This design was run with a modified .lib file in place of the original IHP SG13G2 PDK's. Gate delays, capacitances and power were changed (see the excerpt below), so these are not the results of the original IHP SG13G2. The PDK's .lef, .gds and wire RC files are unchanged.

<file path="src/rtl/tilemap_read_arbiter.sv">
// Two-port read arbiter for the tilemap memory with locked bursts and ID return pipe.
// Define TILEMAP_ARB_FIXED_PRIO_EN to make port 0 win idle ties instead of round-robin.
module tilemap_read_arbiter #(
  parameter int ADDR_W          = 15,
  parameter int DATA_W          = 4,
  parameter int MEM_LATENCY     = 1,
  parameter int MAX_LOCK_CYCLES = 16
) (
  input  logic              clock,
  input  logic              reset,
  input  logic              req0,
  input  logic              lock0,
  input  logic [ADDR_W-1:0] addr0,
  output logic              gnt0,
  output logic              rvalid0,
  input  logic              req1,
  input  logic              lock1,
  input  logic [ADDR_W-1:0] addr1,
  output logic              gnt1,
  output logic              rvalid1,
  output logic [DATA_W-1:0] rdata,
  output logic [ADDR_W-1:0] mem_address,
  input  logic [DATA_W-1:0] mem_data
);

  localparam int CNT_W = (MAX_LOCK_CYCLES > 1) ? $clog2(MAX_LOCK_CYCLES) : 1;
  localparam logic [CNT_W-1:0] CNT_MAX = CNT_W'(MAX_LOCK_CYCLES - 1);
  localparam int PD = MEM_LATENCY + 1;

  typedef enum logic [1:0] {IDLE, OWN0, OWN1} state_e;

  state_e           state_q;
  logic             last_q;
  logic [CNT_W-1:0] cnt_q;
  logic [PD-1:0]    pv_q;
  logic [PD-1:0]    pid_q;
  logic             xfer0;
  logic             xfer1;
  logic             xfer;

  always_comb begin
    gnt0 = 1'b0;
    gnt1 = 1'b0;
    if (!reset) begin
      unique case (state_q)
        IDLE: begin
`ifdef TILEMAP_ARB_FIXED_PRIO_EN
          gnt0 = req0;
          gnt1 = req1 & ~req0;
`else
          gnt0 = req0 & (~req1 | last_q);
          gnt1 = req1 & (~req0 | ~last_q);
`endif
        end
        OWN0: gnt0 = req0;
        OWN1: gnt1 = req1;
        default: ;
      endcase
    end
  end

  assign xfer0 = req0 & gnt0;
  assign xfer1 = req1 & gnt1;
  assign xfer  = xfer0 | xfer1;

  always_ff @(posedge clock) begin
    if (reset) begin
      state_q     <= IDLE;
      last_q      <= 1'b1;
      cnt_q       <= '0;
      pv_q        <= '0;
      pid_q       <= '0;
      mem_address <= '0;
      rdata       <= '0;
      rvalid0     <= 1'b0;
      rvalid1     <= 1'b0;
    end else begin
      // oldest pipe slot lines up with mem_data for that read
      pv_q    <= {pv_q[PD-2:0], xfer};
      pid_q   <= {pid_q[PD-2:0], xfer1};
      rvalid0 <= pv_q[PD-1] & ~pid_q[PD-1];
      rvalid1 <= pv_q[PD-1] & pid_q[PD-1];
      if (pv_q[PD-1]) rdata <= mem_data;
      if (xfer) begin
        mem_address <= xfer1 ? addr1 : addr0;
        last_q      <= xfer1;
      end
      unique case (state_q)
        IDLE: begin
          if (xfer0 && lock0) begin
            state_q <= OWN0;
            cnt_q   <= '0;
          end else if (xfer1 && lock1) begin
            state_q <= OWN1;
            cnt_q   <= '0;
          end
        end
        OWN0: begin
          if (!lock0 || cnt_q == CNT_MAX) begin
            state_q <= IDLE;
            last_q  <= 1'b0;
          end else begin
            cnt_q <= cnt_q + CNT_W'(1);
          end
        end
        OWN1: begin
          if (!lock1 || cnt_q == CNT_MAX) begin
            state_q <= IDLE;
            last_q  <= 1'b1;
          end else begin
            cnt_q <= cnt_q + CNT_W'(1);
          end
        end
        default: state_q <= IDLE;
      endcase
    end
  end

endmodule

</file>
<file path="config.mk">
export PLATFORM = ihp-sg13g2
export DESIGN_NAME = tilemap_read_arbiter
export DESIGN_NICKNAME = d
export VERILOG_FILES = /design/src/rtl/tilemap_read_arbiter.sv
export SDC_FILE = /design/constraint.sdc
export NUM_CORES = 1
export LEC_CHECK = 0
export ABC_AREA = 0
export BUFFER_PORTS_ARGS = -buffer_cell sg13g2_buf_2
export CORE_MARGIN = 25
export CORE_UTILIZATION = 50
export DETAILED_ROUTE_END_ITERATION = 12
export LIB_FILES = /design/modified/sg13g2_stdcell_typ_1p20V_25C.lib
export PLACE_DENSITY = 0.81
export SLEW_MARGIN = 20
export SYNTH_ARGS = -nofsm -noshare
export SYNTH_HDL_FRONTEND = slang
export SYNTH_SLANG_ARGS = --single-unit
</file>
<file path="constraint.sdc">
create_clock -name clock -period 2.6 [get_ports clock]
set_input_delay 0 -clock clock [delete_from_list [all_inputs] [get_ports clock]]
set_output_delay 0 -clock clock [all_outputs]
set_load 0.05 [all_outputs]
</file>
<file path="ihp-sg13g2_excerpts/config.mk">
# Some lines of ihp-sg13g2/config.mk
# A value set with ?= is a default, which the design's own settings replace.
export DONT_USE_CELLS += \
sg13g2_lgcp_1 \
sg13g2_sighold \
sg13g2_slgcp_1 \
sg13g2_dfrbp_2
export CORE_MARGIN ?= 17.5
export PLACE_DENSITY ?= 0.65
export MIN_ROUTING_LAYER    ?= Metal2
export MAX_ROUTING_LAYER    ?= Metal5
</file>
<file path="ihp-sg13g2_excerpts/tech.lef">
# Some lines of ihp-sg13g2/lef/sg13g2_tech.lef
LAYER Metal1
  TYPE ROUTING ;
  DIRECTION HORIZONTAL ;
  PITCH 0.42 ;
  WIDTH 0.16 ;
END Metal1
LAYER Metal2
  TYPE ROUTING ;
  DIRECTION VERTICAL ;
  PITCH 0.48 ;
  WIDTH 0.20 ;
END Metal2
LAYER Metal3
  TYPE ROUTING ;
  DIRECTION HORIZONTAL ;
  PITCH 0.42 ;
  WIDTH 0.20 ;
END Metal3
LAYER Metal4
  TYPE ROUTING ;
  DIRECTION VERTICAL ;
  PITCH 0.48 ;
  WIDTH 0.20 ;
END Metal4
LAYER Metal5
  TYPE ROUTING ;
  DIRECTION HORIZONTAL ;
  PITCH 0.42 ;
  WIDTH 0.20 ;
END Metal5
# Some lines of ihp-sg13g2/lef/sg13g2_stdcell.lef
SITE CoreSite
  CLASS CORE ;
  SIZE 0.48 BY 3.78 ;
END CoreSite
</file>
<file path="ihp-sg13g2_excerpts/setRC.tcl">
# Some lines of ihp-sg13g2/setRC.tcl
# kohm/um and pF/um, for estimates until the routed wires are extracted.
set_layer_rc -layer Metal2 -resistance 2.53519E-03 -capacitance 1.69121E-04
set_layer_rc -layer Metal3 -resistance 1.54329E-03 -capacitance 1.82832E-04
set_layer_rc -layer Metal4 -resistance 6.31424E-04 -capacitance 1.66454E-04
set_layer_rc -layer Metal5 -resistance 6.84051E-04 -capacitance 8.57431E-05
set_wire_rc -signal -resistance 2.07259E-03 -capacitance 1.73072E-04
set_wire_rc -clock -resistance 2.48603E-03 -capacitance 1.44812E-04
</file>
<file path="ihp-sg13g2_excerpts/modified/cells.lib">
/* Modified .lib (not the original IHP SG13G2 values) */
/* Excerpt of the modified library that the flow read. It holds, for a selection of cell families,
   the type with the most instances after synthesis (run 1). Some cells of the worst setup path
   after synthesis (run 1) are included. Some of that path's arcs have their delay table, with only
   the index points near the path's slews and loads. Where several tables fit an arc's edges, the
   slowest sets its delay; tables that set no delay on this path are left out. Further tables are
   examples, with their first few index points only. Everything else is left out. */
/* /design/modified/sg13g2_stdcell_typ_1p20V_25C.lib (modified) */
library (sg13g2_stdcell_typ_1p20V_25C) {
  delay_model : table_lookup;
  capacitive_load_unit (1,pf);
  leakage_power_unit : "1pW";
  time_unit : "1ns";
  voltage_unit : "1V";
  nom_voltage : 1.2;
  power_lut_template (POWER_7x7ds1) {
    variable_1 : input_transition_time;
    variable_2 : total_output_net_capacitance;
  }
  lu_table_template (TIMING_DELAY_7x7ds1) {
    variable_1 : input_net_transition;
    variable_2 : total_output_net_capacitance;
  }
  power_lut_template (passive_POWER_7x1ds1) {
    variable_1 : input_transition_time;
  }
  cell (sg13g2_a21o_1) {
    area : 12.7008;
    pin (X) {
      direction : "output";
      function : "((A1*A2)+B1)";
      timing () {
        related_pin : "A2";
        timing_sense : positive_unate;
        timing_type : combinational;
        when : "!B1";
        cell_fall (TIMING_DELAY_7x7ds1) {
          index_1 ("0.0186, 0.0966");
          index_2 ("0.001, 0.0234");
          values ( \
            "0.104575, 0.171634", \
            "0.137076, 0.20482" \
          );
        }
      }
    }
    pin (A1) {
      direction : "input";
      capacitance : 0.0025817;
    }
    pin (A2) {
      direction : "input";
      capacitance : 0.00266697;
    }
    pin (B1) {
      direction : "input";
      capacitance : 0.00250005;
    }
  }
  cell (sg13g2_a21oi_1) {
    area : 9.072;
    cell_leakage_power : 136.228;
    pin (Y) {
      direction : "output";
      function : "!((A1*A2)+B1)";
      internal_power () {
        related_pin : "B1";
        rise_power (POWER_7x7ds1) {
          index_1 ("0.0186, 0.0966, 0.174");
          index_2 ("0.001, 0.0234");
          values ( \
            "0.00262369, 0.00314717", \
            "0.00255414, 0.00285601", \
            "0.00273431, 0.00276645" \
          );
        }
      }
    }
    pin (A1) {
      direction : "input";
      capacitance : 0.00286322;
    }
    pin (A2) {
      direction : "input";
      capacitance : 0.00289702;
    }
    pin (B1) {
      direction : "input";
      capacitance : 0.00273438;
    }
  }
  cell (sg13g2_a21oi_2) {
    area : 14.5152;
    pin (Y) {
      direction : "output";
      function : "!((A1*A2)+B1)";
      timing () {
        related_pin : "B1";
        timing_sense : negative_unate;
        timing_type : combinational;
        when : "(A1 * !A2)";
        cell_fall (TIMING_DELAY_7x7ds1) {
          index_1 ("0.0966, 0.174");
          index_2 ("0.001, 0.0468");
          values ( \
            "0.0410409, 0.124788", \
            "0.0517857, 0.160557" \
          );
        }
      }
    }
    pin (A1) {
      direction : "input";
      capacitance : 0.00552239;
    }
    pin (A2) {
      direction : "input";
      capacitance : 0.00577627;
    }
    pin (B1) {
      direction : "input";
      capacitance : 0.0053581;
    }
  }
  cell (sg13g2_a22oi_1) {
    area : 10.8486;
    pin (Y) {
      direction : "output";
      function : "!((A1*A2)+(B1*B2))";
      timing () {
        related_pin : "B1";
        timing_sense : negative_unate;
        timing_type : combinational;
        when : "(A1 * !A2)";
        cell_fall (TIMING_DELAY_7x7ds1) {
          index_1 ("0.0186, 0.0966");
          index_2 ("0.001, 0.0234");
          values ( \
            "0.0408611, 0.137824", \
            "0.0676769, 0.176566" \
          );
        }
      }
    }
    pin (A1) {
      direction : "input";
      capacitance : 0.00294843;
    }
    pin (A2) {
      direction : "input";
      capacitance : 0.00294091;
    }
    pin (B1) {
      direction : "input";
      capacitance : 0.00288598;
    }
    pin (B2) {
      direction : "input";
      capacitance : 0.00286462;
    }
  }
  cell (sg13g2_and3_1) {
    area : 12.7008;
    cell_leakage_power : 87.9972;
    pin (X) {
      direction : "output";
      function : "(A*B*C)";
      timing () {
        related_pin : "A";
        timing_sense : positive_unate;
        timing_type : combinational;
        cell_rise (TIMING_DELAY_7x7ds1) {
          index_1 ("0.0186, 0.0966, 0.174");
          index_2 ("0.001, 0.0234");
          values ( \
            "0.0665263, 0.122476", \
            "0.090058, 0.146385", \
            "0.107188, 0.164651" \
          );
        }
      }
    }
    pin (A) {
      direction : "input";
      capacitance : 0.00286536;
    }
    pin (B) {
      direction : "input";
      capacitance : 0.00284128;
    }
    pin (C) {
      direction : "input";
      capacitance : 0.0028504;
    }
  }
  cell (sg13g2_buf_2) {
    area : 9.072;
    cell_leakage_power : 199.7;
    pin (X) {
      direction : "output";
      function : "A";
      timing () {
        related_pin : "A";
        timing_sense : positive_unate;
        timing_type : combinational;
        cell_rise (TIMING_DELAY_7x7ds1) {
          index_1 ("0.0186, 0.0966");
          index_2 ("0.001, 0.0468, 0.078");
          values ( \
            "0.0347623, 0.0782452, 0.10538", \
            "0.0579752, 0.102128, 0.129233" \
          );
        }
      }
    }
    pin (A) {
      direction : "input";
      capacitance : 0.00275022;
    }
  }
  cell (sg13g2_dfrbpq_1) {
    area : 48.9888;
    cell_leakage_power : 546.252;
    pin (Q) {
      direction : "output";
      function : "IQ";
      timing () {
        related_pin : "CLK";
        timing_sense : non_unate;
        timing_type : rising_edge;
        cell_rise (TIMING_DELAY_7x7ds1) {
          index_1 ("0.0186, 0.0966");
          index_2 ("0.001, 0.0234, 0.039");
          values ( \
            "0.184448, 0.261436, 0.312549", \
            "0.228782, 0.306448, 0.357698" \
          );
        }
      }
    }
    pin (CLK) {
      direction : "input";
      capacitance : 0.00315744;
      internal_power () {
        rise_power (passive_POWER_7x1ds1) {
          index_1 ("0.0186, 0.0966, 0.174");
          values ( \
            "0.00950025, 0.00916803, 0.00919073" \
          );
        }
      }
    }
    pin (D) {
      direction : "input";
      capacitance : 0.00161837;
    }
    pin (RESET_B) {
      direction : "input";
      capacitance : 0.00579879;
    }
    ff (IQ,IQN) {
      clear : "RESET_B'";
      clocked_on : "CLK";
      next_state : "D";
    }
  }
  cell (sg13g2_inv_1) {
    area : 5.4432;
    cell_leakage_power : 48.5125;
    pin (Y) {
      direction : "output";
      function : "!(A)";
      timing () {
        related_pin : "A";
        timing_sense : negative_unate;
        timing_type : combinational;
        cell_rise (TIMING_DELAY_7x7ds1) {
          index_1 ("0.0186, 0.0966");
          index_2 ("0.001, 0.0234");
          values ( \
            "0.0168631, 0.0696155", \
            "0.0326634, 0.104451" \
          );
        }
      }
    }
    pin (A) {
      direction : "input";
      capacitance : 0.00235131;
    }
  }
  cell (sg13g2_mux2_1) {
    area : 18.144;
    cell_leakage_power : 243.876;
    pin (X) {
      direction : "output";
      function : "(!S*A0)+(S*A1)";
      timing () {
        related_pin : "A0";
        timing_sense : positive_unate;
        timing_type : combinational;
        cell_rise (TIMING_DELAY_7x7ds1) {
          index_1 ("0.0186, 0.0966");
          index_2 ("0.001, 0.0234, 0.039");
          values ( \
            "0.049768, 0.0942547, 0.122218", \
            "0.0721395, 0.116836, 0.14486" \
          );
        }
      }
    }
    pin (A0) {
      direction : "input";
      capacitance : 0.00250249;
    }
    pin (A1) {
      direction : "input";
      capacitance : 0.00259615;
    }
    pin (S) {
      direction : "input";
      capacitance : 0.00454528;
    }
  }
  cell (sg13g2_nand2_1) {
    area : 7.2576;
    cell_leakage_power : 49.5598;
    pin (Y) {
      direction : "output";
      function : "!(A*B)";
      timing () {
        related_pin : "A";
        timing_sense : negative_unate;
        timing_type : combinational;
        cell_rise (TIMING_DELAY_7x7ds1) {
          index_1 ("0.0186, 0.0966, 0.174");
          index_2 ("0.001, 0.0234");
          values ( \
            "0.0154482, 0.059065", \
            "0.0297198, 0.0880688", \
            "0.0368419, 0.111049" \
          );
        }
      }
      internal_power () {
        related_pin : "B";
        rise_power (POWER_7x7ds1) {
          index_1 ("0.0186, 0.0966, 0.174");
          index_2 ("0.001, 0.0234, 0.039");
          values ( \
            "0.00153452, 0.00165058, 0.00163117", \
            "0.00141451, 0.0015435, 0.00154758", \
            "0.00150603, 0.00149498, 0.00152418" \
          );
        }
      }
    }
    pin (A) {
      direction : "input";
      capacitance : 0.0032611;
    }
    pin (B) {
      direction : "input";
      capacitance : 0.00336528;
    }
  }
  cell (sg13g2_nor2b_1) {
    area : 9.072;
    cell_leakage_power : 157.612;
    pin (Y) {
      direction : "output";
      function : "!(A+!B_N)";
    }
    pin (A) {
      direction : "input";
      capacitance : 0.00254343;
    }
    pin (B_N) {
      direction : "input";
      capacitance : 0.00197136;
    }
  }
  cell (sg13g2_nor2b_2) {
    area : 12.7008;
    pin (Y) {
      direction : "output";
      function : "!(A+!B_N)";
      timing () {
        related_pin : "B_N";
        timing_sense : positive_unate;
        timing_type : combinational;
        cell_rise (TIMING_DELAY_7x7ds1) {
          index_1 ("0.0186, 0.0966, 0.174");
          index_2 ("0.001, 0.0468, 0.078");
          values ( \
            "0.0557757, 0.151927, 0.215684", \
            "0.0827746, 0.17901, 0.242969", \
            "0.100699, 0.197498, 0.261432" \
          );
        }
      }
    }
    pin (A) {
      direction : "input";
      capacitance : 0.00493434;
    }
    pin (B_N) {
      direction : "input";
      capacitance : 0.00233201;
    }
  }
  cell (sg13g2_o21ai_1) {
    area : 9.072;
    cell_leakage_power : 143.103;
    pin (Y) {
      direction : "output";
      function : "!((A1+A2)*B1)";
      timing () {
        related_pin : "A2";
        timing_sense : negative_unate;
        timing_type : combinational;
        cell_rise (TIMING_DELAY_7x7ds1) {
          index_1 ("0.0186, 0.0966");
          index_2 ("0.001, 0.0234, 0.039");
          values ( \
            "0.0660867, 0.244491, 0.365822", \
            "0.0993241, 0.284751, 0.406479" \
          );
        }
      }
    }
    pin (A1) {
      direction : "input";
      capacitance : 0.00343898;
    }
    pin (A2) {
      direction : "input";
      capacitance : 0.00340741;
    }
    pin (B1) {
      direction : "input";
      capacitance : 0.00327382;
    }
  }
  cell (sg13g2_or2_1) {
    area : 9.072;
    cell_leakage_power : 144.768;
    pin (X) {
      direction : "output";
      function : "(A+B)";
      timing () {
        related_pin : "A";
        timing_sense : positive_unate;
        timing_type : combinational;
        cell_rise (TIMING_DELAY_7x7ds1) {
          index_1 ("0.0186, 0.0966, 0.174");
          index_2 ("0.001, 0.0234, 0.039");
          values ( \
            "0.0360747, 0.0782982, 0.106095", \
            "0.0598595, 0.102418, 0.130249", \
            "0.0751981, 0.118313, 0.146118" \
          );
        }
      }
    }
    pin (A) {
      direction : "input";
      capacitance : 0.00271563;
    }
    pin (B) {
      direction : "input";
      capacitance : 0.00252683;
    }
  }
  cell (sg13g2_tiehi) {
    area : 7.2576;
    cell_leakage_power : 74.3246;
    pin (L_HI) {
      direction : "output";
      function : "1";
    }
  }
}
</file>
(results with the modified .lib)
Word level (Yosys, flattened, before mapping)
Index checks and enable logic that the tools add are counted.
W data, S select, Z words.
{"block": "totals", "out_inout_bits": 23, "ff_bits": 32}
{"block": "op_classes", "n_eq_ne": 8, "n_reduce_logical": 10, "muxes": 19, "n_bitwise": 13, "add_sub_neg": 1}
{"operator": "$mux W4", "count": 4}
{"operator": "$mux W15", "count": 1}
{"operator": "$pmux W4 S3", "count": 1}
{"operator": "$mux W2", "count": 4}
{"operator": "$ne A2 B2 Y1 const B", "count": 4}
{"operator": "$and A1 B1 Y1", "count": 6}
{"operator": "$pmux W1 S2", "count": 3}
{"operator": "$pmux W2 S3", "count": 1}
{"operator": "$mux W1", "count": 5}
{"operator": "$add A4 B1 Y4 const B", "count": 1}
{"operator": "$eq A4 B4 Y1 const B", "count": 1}
{"operator": "$not A1 Y1", "count": 4}
{"operator": "$reduce_and A4 Y1", "count": 1}
{"operator": "$ne A3 B3 Y1 const B", "count": 1}
{"operator": "$or A1 B1 Y1", "count": 3}
{"operator": "$reduce_and A3 Y1", "count": 1}
{"operator": "$reduce_bool A3 Y1", "count": 1}
{"operator": "$eq A2 B1 Y1 const B", "count": 1}
{"operator": "$eq A2 B2 Y1 const B", "count": 1}
{"operator": "$logic_and A1 B1 Y1", "count": 2}
{"operator": "$logic_not A1 Y1", "count": 2}
{"operator": "$logic_not A2 Y1", "count": 1}
{"operator": "$logic_or A1 B1 Y1", "count": 2}

Logic depth before layout (Yosys ltp)
Gate-level depths: netlist (run 1).
{"block": "logic_depth", "ltp_word": 10, "ltp_mapped": 7}

Worst setup path before layout (run 1)
No wires, ideal clock.
{"block": "synth_timing", "path_kind": "register to register", "from": "reg state_q[0]", "to": "reg cnt_q[2]", "t_required_ns": 2.459, "t_arrival_ns": 0.748, "setup_slack_ns": 1.711, "setup_ns": 0.141, "path_buffers": 0, "path_stages_with_launch": 6, "cell_sequence": "dfrbpq_1 -> nor2b_2 -> a22oi_1 -> o21ai_1 -> a21oi_2 -> a21o_1"}
{"block": "synth_between", "elab_chain_cells": 7, "elab_cells_between_ends": 18}
{"element": "start, declared", "line": "32", "text": "state_e state_q;"}
{"element": "start signal, assigned", "line": "68", "text": "state_q <= IDLE;"}
{"element": "start signal, assigned", "line": "91", "text": "state_q <= OWN0;"}
{"element": "start signal, assigned", "line": "94", "text": "state_q <= OWN1;"}
{"element": "$eq A2 B1 Y1, or another cell as far along", "line": "45, 88"}
{"element": "$pmux W1 S2", "line": "45", "text": "unique case (state_q)"}
{"element": "$mux W1", "line": "44", "text": "if (!reset) begin"}
{"element": "$and A1 B1 Y1, on equally long branches", "line": "62, 63"}
{"element": "$logic_and A1 B1 Y1, on equally long branches", "line": "90, 93"}
{"element": "$ne A3 B3 Y1 (no source line) or $mux W4 (tied branches)"}
{"element": "$reduce_and A4 Y1 (no source line) or $pmux W4 S3 (tied branches)"}
{"element": "end signal, assigned", "line": "103", "text": "cnt_q <= cnt_q + CNT_W'(1);"}
{"element": "end signal, assigned", "line": "111", "text": "cnt_q <= cnt_q + CNT_W'(1);"}
{"element": "end, declared", "line": "34", "text": "logic [CNT_W-1:0] cnt_q;"}
Several ways; a longest one is shown, not always the timed one.
A chain may end at the register's enable or synchronous reset.

Final worst setup path (run 1)
{"block": "layout_timing", "from": "reg state_q[1]", "to": "reg mem_address[13]"}
{"block": "layout_between", "elab_chain_cells": 5, "elab_cells_between_ends": 11}
{"element": "$eq A2 B2 Y1, or another cell as far along", "line": "45"}
{"element": "$pmux W1 S2", "line": "45"}
{"element": "$mux W1", "line": "44"}
{"element": "$and A1 B1 Y1, on equally long branches", "line": "63, 62"}
{"element": "$mux W15 or $or A1 B1 Y1 (tied branches)", "line": "85, 64"}
{"element": "end signal, assigned", "line": "85", "text": "mem_address <= xfer1 ? addr1 : addr0;"}
{"element": "end, declared", "line": "22", "text": "output logic [ADDR_W-1:0] mem_address,"}
Several ways; a longest one is shown, not always the timed one.

Use of the excerpt's cells after synthesis (run 1)
{"lib_cell": "dfrbpq_1", "count": 32, "total_area_um2": 1567.6}
{"lib_cell": "nand2_1", "count": 27, "total_area_um2": 196.0}
{"lib_cell": "a21oi_1", "count": 24, "total_area_um2": 217.7}
{"lib_cell": "a22oi_1", "count": 18, "total_area_um2": 195.3}
{"lib_cell": "nor2b_1", "count": 10, "total_area_um2": 90.7}
{"lib_cell": "o21ai_1", "count": 7, "total_area_um2": 63.5}
{"lib_cell": "inv_1", "count": 7, "total_area_um2": 38.1}
{"lib_cell": "mux2_1", "count": 4, "total_area_um2": 72.6}
{"lib_cell": "a21o_1", "count": 3, "total_area_um2": 38.1}
{"lib_cell": "and3_1", "count": 3, "total_area_um2": 38.1}
{"lib_cell": "buf_2", "count": 3, "total_area_um2": 27.2}
{"lib_cell": "a21oi_2", "count": 1, "total_area_um2": 14.5}
{"lib_cell": "nor2b_2", "count": 1, "total_area_um2": 12.7}
{"lib_cell": "or2_1", "count": 1, "total_area_um2": 9.1}
{"lib_cell": "tiehi", "count": 1, "total_area_um2": 7.3}
{"lib_cell": "other types (14)", "count": 30, "total_area_um2": 335.7}
{"lib_cell": "total", "count": 172, "total_area_um2": 2924.1}

Slew, load and delay along the worst setup path after synthesis (run 1)
No wires, ideal clock.
{"block": "synth_launch", "path_kind": "register to register", "launch_clk_at_ns": 0.0000}
{"lib_cell": "dfrbpq_1", "arc": "CLK to Q", "edges": "rise to rise", "in_slew_ns": 0.0000, "output_load_pF": 0.0229, "cell_delay_ns": 0.2491}
{"lib_cell": "nor2b_2", "arc": "B_N to Y", "edges": "rise to rise", "in_slew_ns": 0.1196, "output_load_pF": 0.0117, "cell_delay_ns": 0.1105}
{"lib_cell": "a22oi_1", "arc": "B1 to Y", "edges": "rise to fall", "in_slew_ns": 0.0522, "output_load_pF": 0.0082, "cell_delay_ns": 0.0851}
{"lib_cell": "o21ai_1", "arc": "A2 to Y", "edges": "fall to rise", "in_slew_ns": 0.0790, "output_load_pF": 0.0055, "cell_delay_ns": 0.1287}
{"lib_cell": "a21oi_2", "arc": "B1 to Y", "edges": "rise to fall", "in_slew_ns": 0.1105, "output_load_pF": 0.0078, "cell_delay_ns": 0.0561}
{"lib_cell": "a21o_1", "arc": "A2 to X", "edges": "fall to fall", "in_slew_ns": 0.0478, "output_load_pF": 0.0016, "cell_delay_ns": 0.1186}
{"block": "synth_capture", "t_arrival_ns": 0.7481, "t_required_ns": 2.4590, "setup_slack_ns": 1.7109}

(results with the modified .lib)
==> metrics.md, run 1 <==
| Metric | Value |
|---|---|
| Final setup viols | 0 |
| ANT cells | 0 |
| Clk Latency, worst-skew pair | 130 ps |
| CTS tree | built |
| Starting Density | 53.70% |
| Layout area overhead | 30.58% |
| Vias/cell | 5.325 |
| Tapcell Cnt | 0 |
| Area share of the largest cell type after synthesis | 53.61% |
| Synth warn | 1 |
| Clock Sinks | 32 |
| Max-fanout violation count | 0 |
| Detailed Routing Iterations Pass 1 | 4 |
| Grt ovf | 0 |
| Inserted Clock Buffers | 9 |
| Tightest Pin Transition | 193.2 ps |
| Flops & latches, synth | 32 |
| Share of cells above drive strength 1 | 27.08% |
| Total track usage | 5.758% |
| Crit Path Class | flip-flop to flip-flop |
| H-tree depth | 3 |
| Routed WL per cell | 23.55 um |
| Pleak | 149.3 nW |
| Post-CTS setup buffer count | 0 |
| Die Y-Extent | 126.5 um |
| PwrDens | 253.8 nW/um2 |
| Slew margin rel. | 92.30% |
| Setup TNS | 0 ps |
| Worst VDD drop | 1817 uV |
| Avg Cell Area, Syn | 17.00 um2 |
| Half-perimeter wire length after detailed placement | 5.299 mm |
| Setup crit end kind | flip-flop |
| Cell Area, Synth | 2925 um2 |
| Sequential area share after synthesis | 53.61% |
| Pin count of the biggest net entering global routing | 9 |
| Status | complete, no violations |
| Worst EP required | 2570 ps |
| Most frequent cells in the layout | 62 x buf_2, 32 x dfrbpq_1, 32 x tiehi |
| PnR Total Power | 0.9693 mW |
| Core Region | 5447 um2 |
| Worst-path maximum fanout | 8 |
| HP Class | input port to flip-flop |
| Routed Antenna Nets | 0 |
| Drt first-iter violations | 129 |
| Number of hold buffers added after CTS | 0 |
| Post-cts resize count | 0 |
| Fmax | 957.3 MHz |
| Row count | 19 |
| Root buffer cell | buf_4 |
| Setup repair after global routing missed its margin | no |
| Synth area leaders | dfrbpq_1 54%, a21oi_1 7.4%, nand2_1 6.7% |
| CP Launch Type | flip-flop |
| Largest buffer count on any clock path | 2 |
| Synth cell types | 29 |
| Crit path time final | 1045 ps |
| Part of the cycle the worst path needs | 40.18% |
| CP Data Arrival Time | 1020 ps |
| Clock skew | 2.860 ps |
| Yosys top cell by area | dfrbpq_1 |
| Global-route wire length before repair | 9.914 mm |
| Final hold vios | 0 |
| Gpl congestion | 0.5540 |
| Max Slew Vio Count | 0 |
| Detailed-route via count | 1475 |
| Ports | 63 |
| Final wirelength | 6.523 mm |
| Max-cap violations | 0 |
| Net count, final | 319 |
| Syn Inst Count | 172 |
| Die area | 16000 um2 |
| I/O Buffers | 62 |
| Die W | 126.5 um |
| Initial antenna violation count | 0 |
| Vias in the first global route | 1516 |
| Commonest non-fill, non-tap cell in the layout | buf_2 |
| CTS clk-pin slew, worst paths | 20 ps |
| DRC | 0 |
-- cell type report --
cell class,count,area [um2]
fill,253,1628
sequential,32,1568
multi-input combinational,123,1201
timing repair buffer,74,649.6
tie,32,232.2
clock buffer,9,130.6
inverter,7,38.10
-- per-stage QoR --
step | std cells | utilization (%) | setup WS (ps) | hold WS [ps] | area (um2)
final | 277 | 70.12 | 1555 | 21.91 | 3819
after global routing | 277 | 70.12 | 1481 | 14.24 | 3819
after CTS | 277 | 70.12 | 1558 | 16.58 | 3819
after detailed placement | 268 | 67.72 | 1578 | 154.3 | 3689
after global placement | 268 | 67.72 | 1624 | 153.3 | 3689
after floorplan | 203 | - | 1711 | 90.46 | 3150
-- cells in the mapped netlist, drive strengths merged --
master and instances:
dfrbpq 32, nand2 27, a21oi 25, a22oi 18, nor2b 11, buf 9, nor2 8, inv 7
o21ai 7, mux2 5, a21o 3, and3 3, nor3 3, nor4 3, and4 2, nand2b 2
nand3b 2, a221oi 1, nand3 1, nand4 1, or2 1, tiehi 1
-- cells by family after synthesis --
kind of cell	count (synthesis)	share of synthesized area (%)
other cells	1	0.2482
mux	5	3.165
compound gates	54	18.59
simple gates	64	19.30
buf+inv	16	5.088
flops	32	53.61
-- where the power goes --
group          switching [mW]  total, mW  internal [mW]
combinational          0.0829      0.128         0.0451
sequential            0.00916      0.609          0.600
clock                   0.117      0.232          0.116
-- routing by layer --
layer	track usage (%)	vias up	wire, um
Metal3	8.603	14	2711
Metal1	-	817	-
Metal2	15.19	644	3754
Metal4	0	0	57
Metal5	0	-	0
-- critical path, cell delays in order (launching register included) --
cell      delay [ps]
dfrbpq_1         260
nand2b_1         110
nor3_2           110
buf_1            100
buf_1            110
a22oi_1          100
a21oi_1          100
-- worst paths after layout --
kind,startpoint,endpoint,slack (ps),cells after the start
setup reg to reg,state_q[1],mem_address[13],1560,6
hold reg to reg,pid_q[0],pid_q[1],280,1
hold / removal,mem_data[0],rdata[0],20,3
setup / recovery,state_q[1],mem_address[13],1560,6
-- flip-flops by register name, indices dropped and copies added (netlist names) --
name / count
mem_address: 15
last_q: 1
pv_q: 2
rvalid0: 1
rvalid1: 1
state_q: 2
rdata: 4
cnt_q: 4
pid_q: 2
(Power assumes the default switching activity.)
==> run 2: changes to the inputs <==
--- a/config.mk
+++ b/config.mk
@@ -5,13 +5,13 @@
 export SDC_FILE = /design/constraint.sdc
 export NUM_CORES = 1
 export LEC_CHECK = 0
-export ABC_AREA = 0
+export ABC_AREA = 1
 export BUFFER_PORTS_ARGS = -buffer_cell sg13g2_buf_2
 export CORE_MARGIN = 25
 export CORE_UTILIZATION = 50
 export DETAILED_ROUTE_END_ITERATION = 12
 export LIB_FILES = /design/modified/sg13g2_stdcell_typ_1p20V_25C.lib
-export PLACE_DENSITY = 0.81
+export PLACE_DENSITY = 0.8
 export SLEW_MARGIN = 20
 export SYNTH_ARGS = -nofsm -noshare
 export SYNTH_HDL_FRONTEND = slang
==> constraint.sdc (replaced) <==
create_clock -name clock -period 1 [get_ports clock]
set_input_delay 0 -clock clock [delete_from_list [all_inputs] [get_ports clock]]
set_output_delay 0 -clock clock [all_outputs]
set_load 0.05 [all_outputs]
(results with the modified .lib)
==> metrics.md, run 2 <==
| Metric | Value |
|---|---|
| Ports | 63 (unchanged) |
| Setup TNS | 0 ps (unchanged) |
| Max FFs per register | 15 (unchanged) |
| Max-cap violations | 0 (unchanged) |
| Critical path's top delay family | flip-flops |
| Cells after DPL | 308 (+15%) |
| Initial antenna violation count | 0 (unchanged) |
| Post-route cell area | 4133 um2 (+8.2%) |
| Final setup viols | 0 (unchanged) |
| Worst VDD drop | 5400 uV (+200%) |
| Starting Density | 53.39% (-0.30 points) |
| Multiplexer share of the synthesized area | 0% (-3.2 points) |
| Fillers | 335 (+32%) |
| Crit Path Class | flip-flop to flip-flop |
| Routed WL per cell | 20.77 um (-12%) |
| Area fraction in compound gates after synthesis | 6.640% (-12 points) |
| I/O Buffers | 62 (unchanged) |
| Die Y-Extent | 130.0 um (+2.8%) |
| Multi-input logic area | 1439 um2 (+20%) |
| CP Data Arrival Time | 850 ps (-170 ps) |
| Yosys top cell by area | dfrbpq_1 |
| Top reg by flops | mem_address |
| Grt ovf | 0 (unchanged) |
| Row count | 20 (+1) |
| CP Launch Type | flip-flop |
| Final wirelength | 6.625 mm (+1.6%) |
| Placed cell areas | 3970 um2 (+7.6%) |
| ANT cells | 0 (unchanged) |
| Clock Sinks | 32 (unchanged) |
| Final hold vios | 0 (unchanged) |
| Gpl congestion | 0.5182 (-6.5%) |
| Metal2 WL | 3.685 mm (-1.8%) |
| Post-cts resize count | 0 (unchanged) |
| Pin count of the biggest net entering global routing | 9 (unchanged) |
| Root buffer cell | buf_4 |
| Sequential cell area | 1568 um2 (unchanged) |
| Worst path most repeated cell | nand2_2 |
| Area share of the largest cell type after synthesis | 49.04% (-4.6 points) |
| Die W | 130.0 um (+2.8%) |
| Avg Cell Area, Syn | 15.22 um2 (-10%) |
| Net count, final | 361 (+13%) |
| Core Region | 5988 um2 (+9.9%) |
| Sequential area share after synthesis | 49.04% (-4.6 points) |
| Worst-path maximum fanout | 7 (-1) |
| Max Slew Vio Count | 0 (unchanged) |
| Status | complete, no violations |
| Post-synthesis xor/xnor area fraction | 0% (unchanged) |
| Clock skew | 1.191 ps (-1.670 ps) |
| Synth warn | 1 (unchanged) |
| Flops & latches, synth | 32 (unchanged) |
| Slew margin rel. | 94.44% (+2.1 points) |
| Crit path time final | 875.1 ps (-169.4 ps) |
| Cell Area, Synth | 3197 um2 (+9.3%) |
| Synth area leaders | dfrbpq_1 49%, nor2b_1 7.9%, nand2_1 7.0% |
| Most common cell in the netlist | dfrbpq_1 |
| H-tree depth | 3 (unchanged) |
| Delay of the slowest critical-path stage | 260 ps (about the same) |
| CTS clk-pin slew, worst paths | 20 ps (about the same) |
| Tightest Pin Transition | 139.3 ps (-53.87 ps) |
| Fmax | 1143 MHz (+19%) |
| Commonest non-fill, non-tap cell in the layout | buf_2 |
| Die area | 16890 um2 (+5.6%) |
| Number of hold buffers added after CTS | 1 (+1) |
| Largest buffer count on any clock path | 2 (unchanged) |
| Most frequent cells in the layout | 62 x buf_2, 32 x dfrbpq_1, 32 x tiehi |
| Main synth FF type | dfrbpq_1 |
| HP Class | input port to flip-flop |
| Vias in the first global route | 1628 (+7.4%) |
| Setup repair after global routing missed its margin | no |
| Layout area overhead | 29.28% |
| Tapcell Cnt | 0 (unchanged) |
| DRC | 0 (unchanged) |
| Post-synth top cells | 32 x dfrbpq_1, 31 x nand2_1, 28 x nor2b_1 |
| Part of the cycle the worst path needs | 87.51% (+47 points) |
| Post-CTS setup buffer count | 0 (unchanged) |
| Cell Count, Final, Fillers Out | 319 (+15%) |
| Drt first-iter violations | 111 (-14%) |
| Global-route wire length before repair | 10.48 mm (+5.7%) |
| Detailed-route via count | 1512 (+2.5%) |
| CP cell instances | inv_1, nand3_1, nand2_2, nand2_2, buf_1, nor2b_1, nor2_1, a21oi_1 |
| Worst EP required | 970 ps (-1600 ps) |
| Largest family of logic cells by synthesized area | simple AND/OR/NAND/NOR gates |
| PwrDens | 638.9 nW/um2 (+150%) |
| Inserted Clock Buffers | 9 (unchanged) |
| Detailed Routing Iterations Pass 1 | 4 (unchanged) |
| Syn Inst Count | 210 (+22%) |
| Share of cells above drive strength 1 | 33.54% (+6.5 points) |
| Buf/Inv on CP | 2 (unchanged) |
| Clk Latency, worst-skew pair | 130 ps (about the same) |
| Synth cell types | 23 (-21%) |
| Half-perimeter wire length after detailed placement | 5.587 mm (+5.4%) |
| Setup crit end kind | flip-flop |
| Vias/cell | 4.740 (-11%) |
| Routed Antenna Nets | 0 (unchanged) |
| CP max-delay cell | dfrbpq_1 |
| Largest registers | mem_address x15, cnt_q x4, rdata x4 |
| CTS tree | built |
| DR WL Metal4 | 85 um (+49%) |
| Simple-gate share of the synthesized area | 38.37% (+19 points) |
| Total track usage | 5.579% (-0.18 points) |
| Pleak | 158.3 nW (+6.1%) |
| Max-fanout violation count | 0 (unchanged) |
| Routed wl Metal3 | 2.854 mm (+5.3%) |
## run 2: final timing paths
kind | from | endpoint | slack, ps | depth (start not counted)
worst max register to register | state_q[1] | mem_address[1] | 120 | 8
worst min register to register | pv_q[0] | pv_q[1] | 270 | 1
worst max-delay path | state_q[1] | mem_address[1] | 120 | 8
worst min-delay path | mem_data[0] | rdata[0] | 6 | 3
## run 2: power by group
part	total, mW	switching [mW]	internal, mW
registers	1.60	0.0277	1.58
clock network	0.599	0.299	0.300
logic	0.438	0.269	0.169
## run 2: cell families after synthesis
logic type,count (synthesis)
AOI/OAI and AO/OA,18
DFF,32
buffers and inverters,21
other,1
and+or+nand+nor,138
## run 2: through the flow
stage | setup slack, ps | power, mW | hold WS (ps) | utilization [%]
2_1_floorplan | 126.3 | 1.915 | 94.47 | -
3_3_place_gp | 171.3 | 2.038 | 127.0 | 66.30
3_5_place_dp | 147.9 | 2.046 | 127.3 | 66.30
4_1_cts | 130.9 | 2.657 | 0.4243 | 68.76
5_1_grt | 50.96 | 2.753 | 2.123 | 69.03
6_report | 124.9 | 2.641 | 6.263 | 69.03
## run 2: worst register-to-register path, stage delays in order, from the launching register on
cell,delay (ps)
dfrbpq_1,260
inv_1,60
nand3_1,80
nand2_2,60
nand2_2,50
buf_1,70
nor2b_1,40
nor2_1,30
a21oi_1,80
## run 2: cell type report
cell class / instances / share of cell area (%)
Inverter: 15 / 2.151
Clock buffer: 9 / 3.161
Timing Repair Buffer: 75 / 16.33
Sequential cell: 32 / 37.93
Tie cell: 32 / 5.619
Multi-Input combinational cell: 156 / 34.81
## run 2: metal layers
layer	track usage [%]	vias to the layer above	share of wire [%]
Metal3	8.681	19	43
Metal2	14.26	620	56
Metal4	0	0	1.3
Metal1	-	873	-
Metal5	0	-	0
==> run 3: changes to the inputs <==
--- a/config.mk
+++ b/config.mk
@@ -12,6 +12,7 @@
 export DETAILED_ROUTE_END_ITERATION = 12
 export LIB_FILES = /design/modified/sg13g2_stdcell_typ_1p20V_25C.lib
 export PLACE_DENSITY = 0.8
+export SETUP_SLACK_MARGIN = 0.15
 export SLEW_MARGIN = 20
 export SYNTH_ARGS = -nofsm -noshare
 export SYNTH_HDL_FRONTEND = slang
(results with the modified .lib)
==> metrics.md, run 3 (synthesis results as in run 2) <==
| Metric | Value |
|---|---|
| Commonest non-fill, non-tap cell in the layout | buf_2 |
| Crit Path Class | flip-flop to flip-flop |
| ANT cells | 0 (unchanged) |
| Gpl congestion | 0.5329 (+2.8%) |
| Max FFs per register | 15 (unchanged) |
| Comb power frac | 16.9% (+0.3 points) |
| Layout area overhead | 31.44% |
| Detailed Routing Iterations Pass 1 | 4 (unchanged) |
| Final wirelength | 6.477 mm (-2.2%) |
| Max-fanout violation count | 0 (unchanged) |
| Fmax | 1254 MHz (+9.7%) |
| Setup TNS | 0 ps (unchanged) |
| Row count | 20 (unchanged) |
| Share of cells above drive strength 1 | 39.38% (+5.8 points) |
| Post-route cell area | 4202 um2 (+1.7%) |
| Start of the worst register-to-register path | state_q[0] |
| Max Slew Vio Count | 0 (unchanged) |
| Setup repair after global routing missed its margin | yes |
| Buf/Inv on CP | 2 (unchanged) |
| Tightest Pin Transition | 145.2 ps (+5.887 ps) |
| Grt ovf | 0 (unchanged) |
| Pleak | 155.5 nW (-1.8%) |
| Pre-CTS setup slack | 106.0 ps (-41.89 ps) |
| Starting Density | 53.39% (unchanged) |
| R2R setup slack | 200 ps (+80 ps) |
| Slew margin rel. | 94.21% (-0.23 points) |
| Int Power | 2.058 mW (+0.61%) |
| Clock power share | 22.6% (about the same) |
| DRC | 0 (unchanged) |
| Routed Antenna Nets | 0 (unchanged) |
| Worst-path maximum fanout | 4 (-3) |
| Placed cell areas | 3959 um2 (-0.27%) |
| Top reg by flops | mem_address |
| Hold wc startpoint | mem_data[0] |
| Drt first-iter violations | 59 (-47%) |
| I/O Buffers | 62 (unchanged) |
| Net count, final | 362 (+0.28%) |
| Tapcell Cnt | 0 (unchanged) |
| Half-perimeter wire length after detailed placement | 5.436 mm (-2.7%) |
| CTS tree | built |
| Die W | 130.0 um (unchanged) |
| Die area | 16890 um2 (unchanged) |
| Inserted Clock Buffers | 9 (unchanged) |
| Delay of the slowest critical-path stage | 240 ps (-20 ps) |
| Clk Latency, worst-skew pair | 130 ps (about the same) |
| Clock skew | 2.097 ps (+0.9063 ps) |
| CP max-delay cell | dfrbpq_2 |
| Clock Sinks | 32 (unchanged) |
| Switching share of power | 22.42% (-0.13 points) |
| Largest buffer count on any clock path | 2 (unchanged) |
| Vias/cell | 4.603 (-2.9%) |
| Worst path most repeated cell | nand3_1 |
| Core Region | 5988 um2 (unchanged) |
| Detailed-route via count | 1473 (-2.6%) |
| Worst VDD drop | 9303 uV (+72%) |
| Largest registers | mem_address x15, cnt_q x4, rdata x4 |
| Fin Hold WS | 7.979 ps (+1.716 ps) |
| Reg power frac | 60.5% (-0.2 points) |
| Critical path's top delay family | simple AND/OR/NAND/NOR gates |
| Final setup viols | 0 (unchanged) |
| Pin count of the biggest net entering global routing | 9 (unchanged) |
| CTS clk-pin slew, worst paths | 20 ps (about the same) |
| Ports | 63 (unchanged) |
| Initial antenna violation count | 0 (unchanged) |
| Crit path time final | 797.6 ps (-77.57 ps) |
| CP cell instances | nor3_2, nand3_1, buf_1, nand3_1, buf_4, nand3_1, nand2_1, nor2_1 |
| HP Class | input port to flip-flop |
| Part of the cycle the worst path needs | 79.76% (-7.8 points) |
| CP Launch Type | flip-flop |
| Max-cap violations | 0 (unchanged) |
| H-tree depth | 3 (unchanged) |
| Global-route wire length before repair | 10.15 mm (-3.1%) |
| CP Data Arrival Time | 790 ps (-60 ps) |
| PwrDens | 631.2 nW/um2 (-1.2%) |
| Worst EP required | 1000 ps (+30 ps) |
| Switching pwr | 0.5945 mW (-0.13%) |
| Worst setup margin | 202.4 ps (+77.57 ps) |
| Root buffer cell | buf_4 |
| Status | complete, no violations |
| Setup crit end kind | flip-flop |
| Most frequent cells in the layout | 64 x buf_2, 32 x tiehi, 29 x nand2_1 |
| Die Y-Extent | 130.0 um (unchanged) |
| Vias in the first global route | 1588 (-2.5%) |
| Routed WL per cell | 20.24 um (-2.5%) |
| CP Launch Point | state_q[0] |
| Final design utilization | 70.18% (+1.2 points) |
| Final hold vios | 0 (unchanged) |
| Number of hold buffers added after CTS | 0 (-1) |
| Total track usage | 5.388% (-0.19 points) |
-- run 3: power by group through the flow --
| stage | clock (mW) | combinational (mW) | sequential [mW] |
|---|---|---|---|
| floorplan | 0 | 0.222 | 1.69 |
| global placement | 0 | 0.423 | 1.61 |
| detailed placement | 0 | 0.429 | 1.61 |
| CTS | 0.624 | 0.432 | 1.60 |
| global route | 0.671 | 0.492 | 1.61 |
| finish | 0.600 | 0.448 | 1.60 |
-- run 3: area by class of cell --
cell class / count / area, um2
fill: 317 / 1785
sequential: 32 / 1575
multi-input combinational: 156 / 1481
timing repair buffer: 76 / 689.5
tie: 32 / 232.2
clock buffer: 9 / 130.6
inverter: 15 / 94.35
-- run 3: path summary, 6_finish.rpt --
| check | depth (start not counted) | end |
|---|---|---|
| max | 8 | cnt_q[2] |
| min | 3 | rdata[0] |
| max reg2reg | 8 | cnt_q[2] |
| min reg2reg | 1 | pv_q[1] |
-- run 3: worst register-to-register path, delay by kind of cell (launching register included) --
kind / cells / stage delay, ps
and+or+nand+nor: 6 / 320
buffers and inverters: 2 / 120
DFF: 1 / 240
-- run 3: what timing repair did --
action,CTS,global route
resized for setup,4,15
gates cloned,0,0
setup buffers,1,4
pin swaps,1,6
endpoints found under the setup margin,14,20
-- run 3: per-layer routing --
metal	wire, um	global-route usage (%)	vias to the layer above
Metal1	-	-	880
Metal5	0	0	-
Metal3	2701	8.149	13
Metal4	88	0	0
Metal2	3687	14.07	580
-- run 3: stage by stage --
stage	std cells	power, mW
floorplan	241	1.916
global placement	306	2.034
detailed placement	306	2.042
CTS	316	2.660
global route	320	2.774
finish	320	2.652
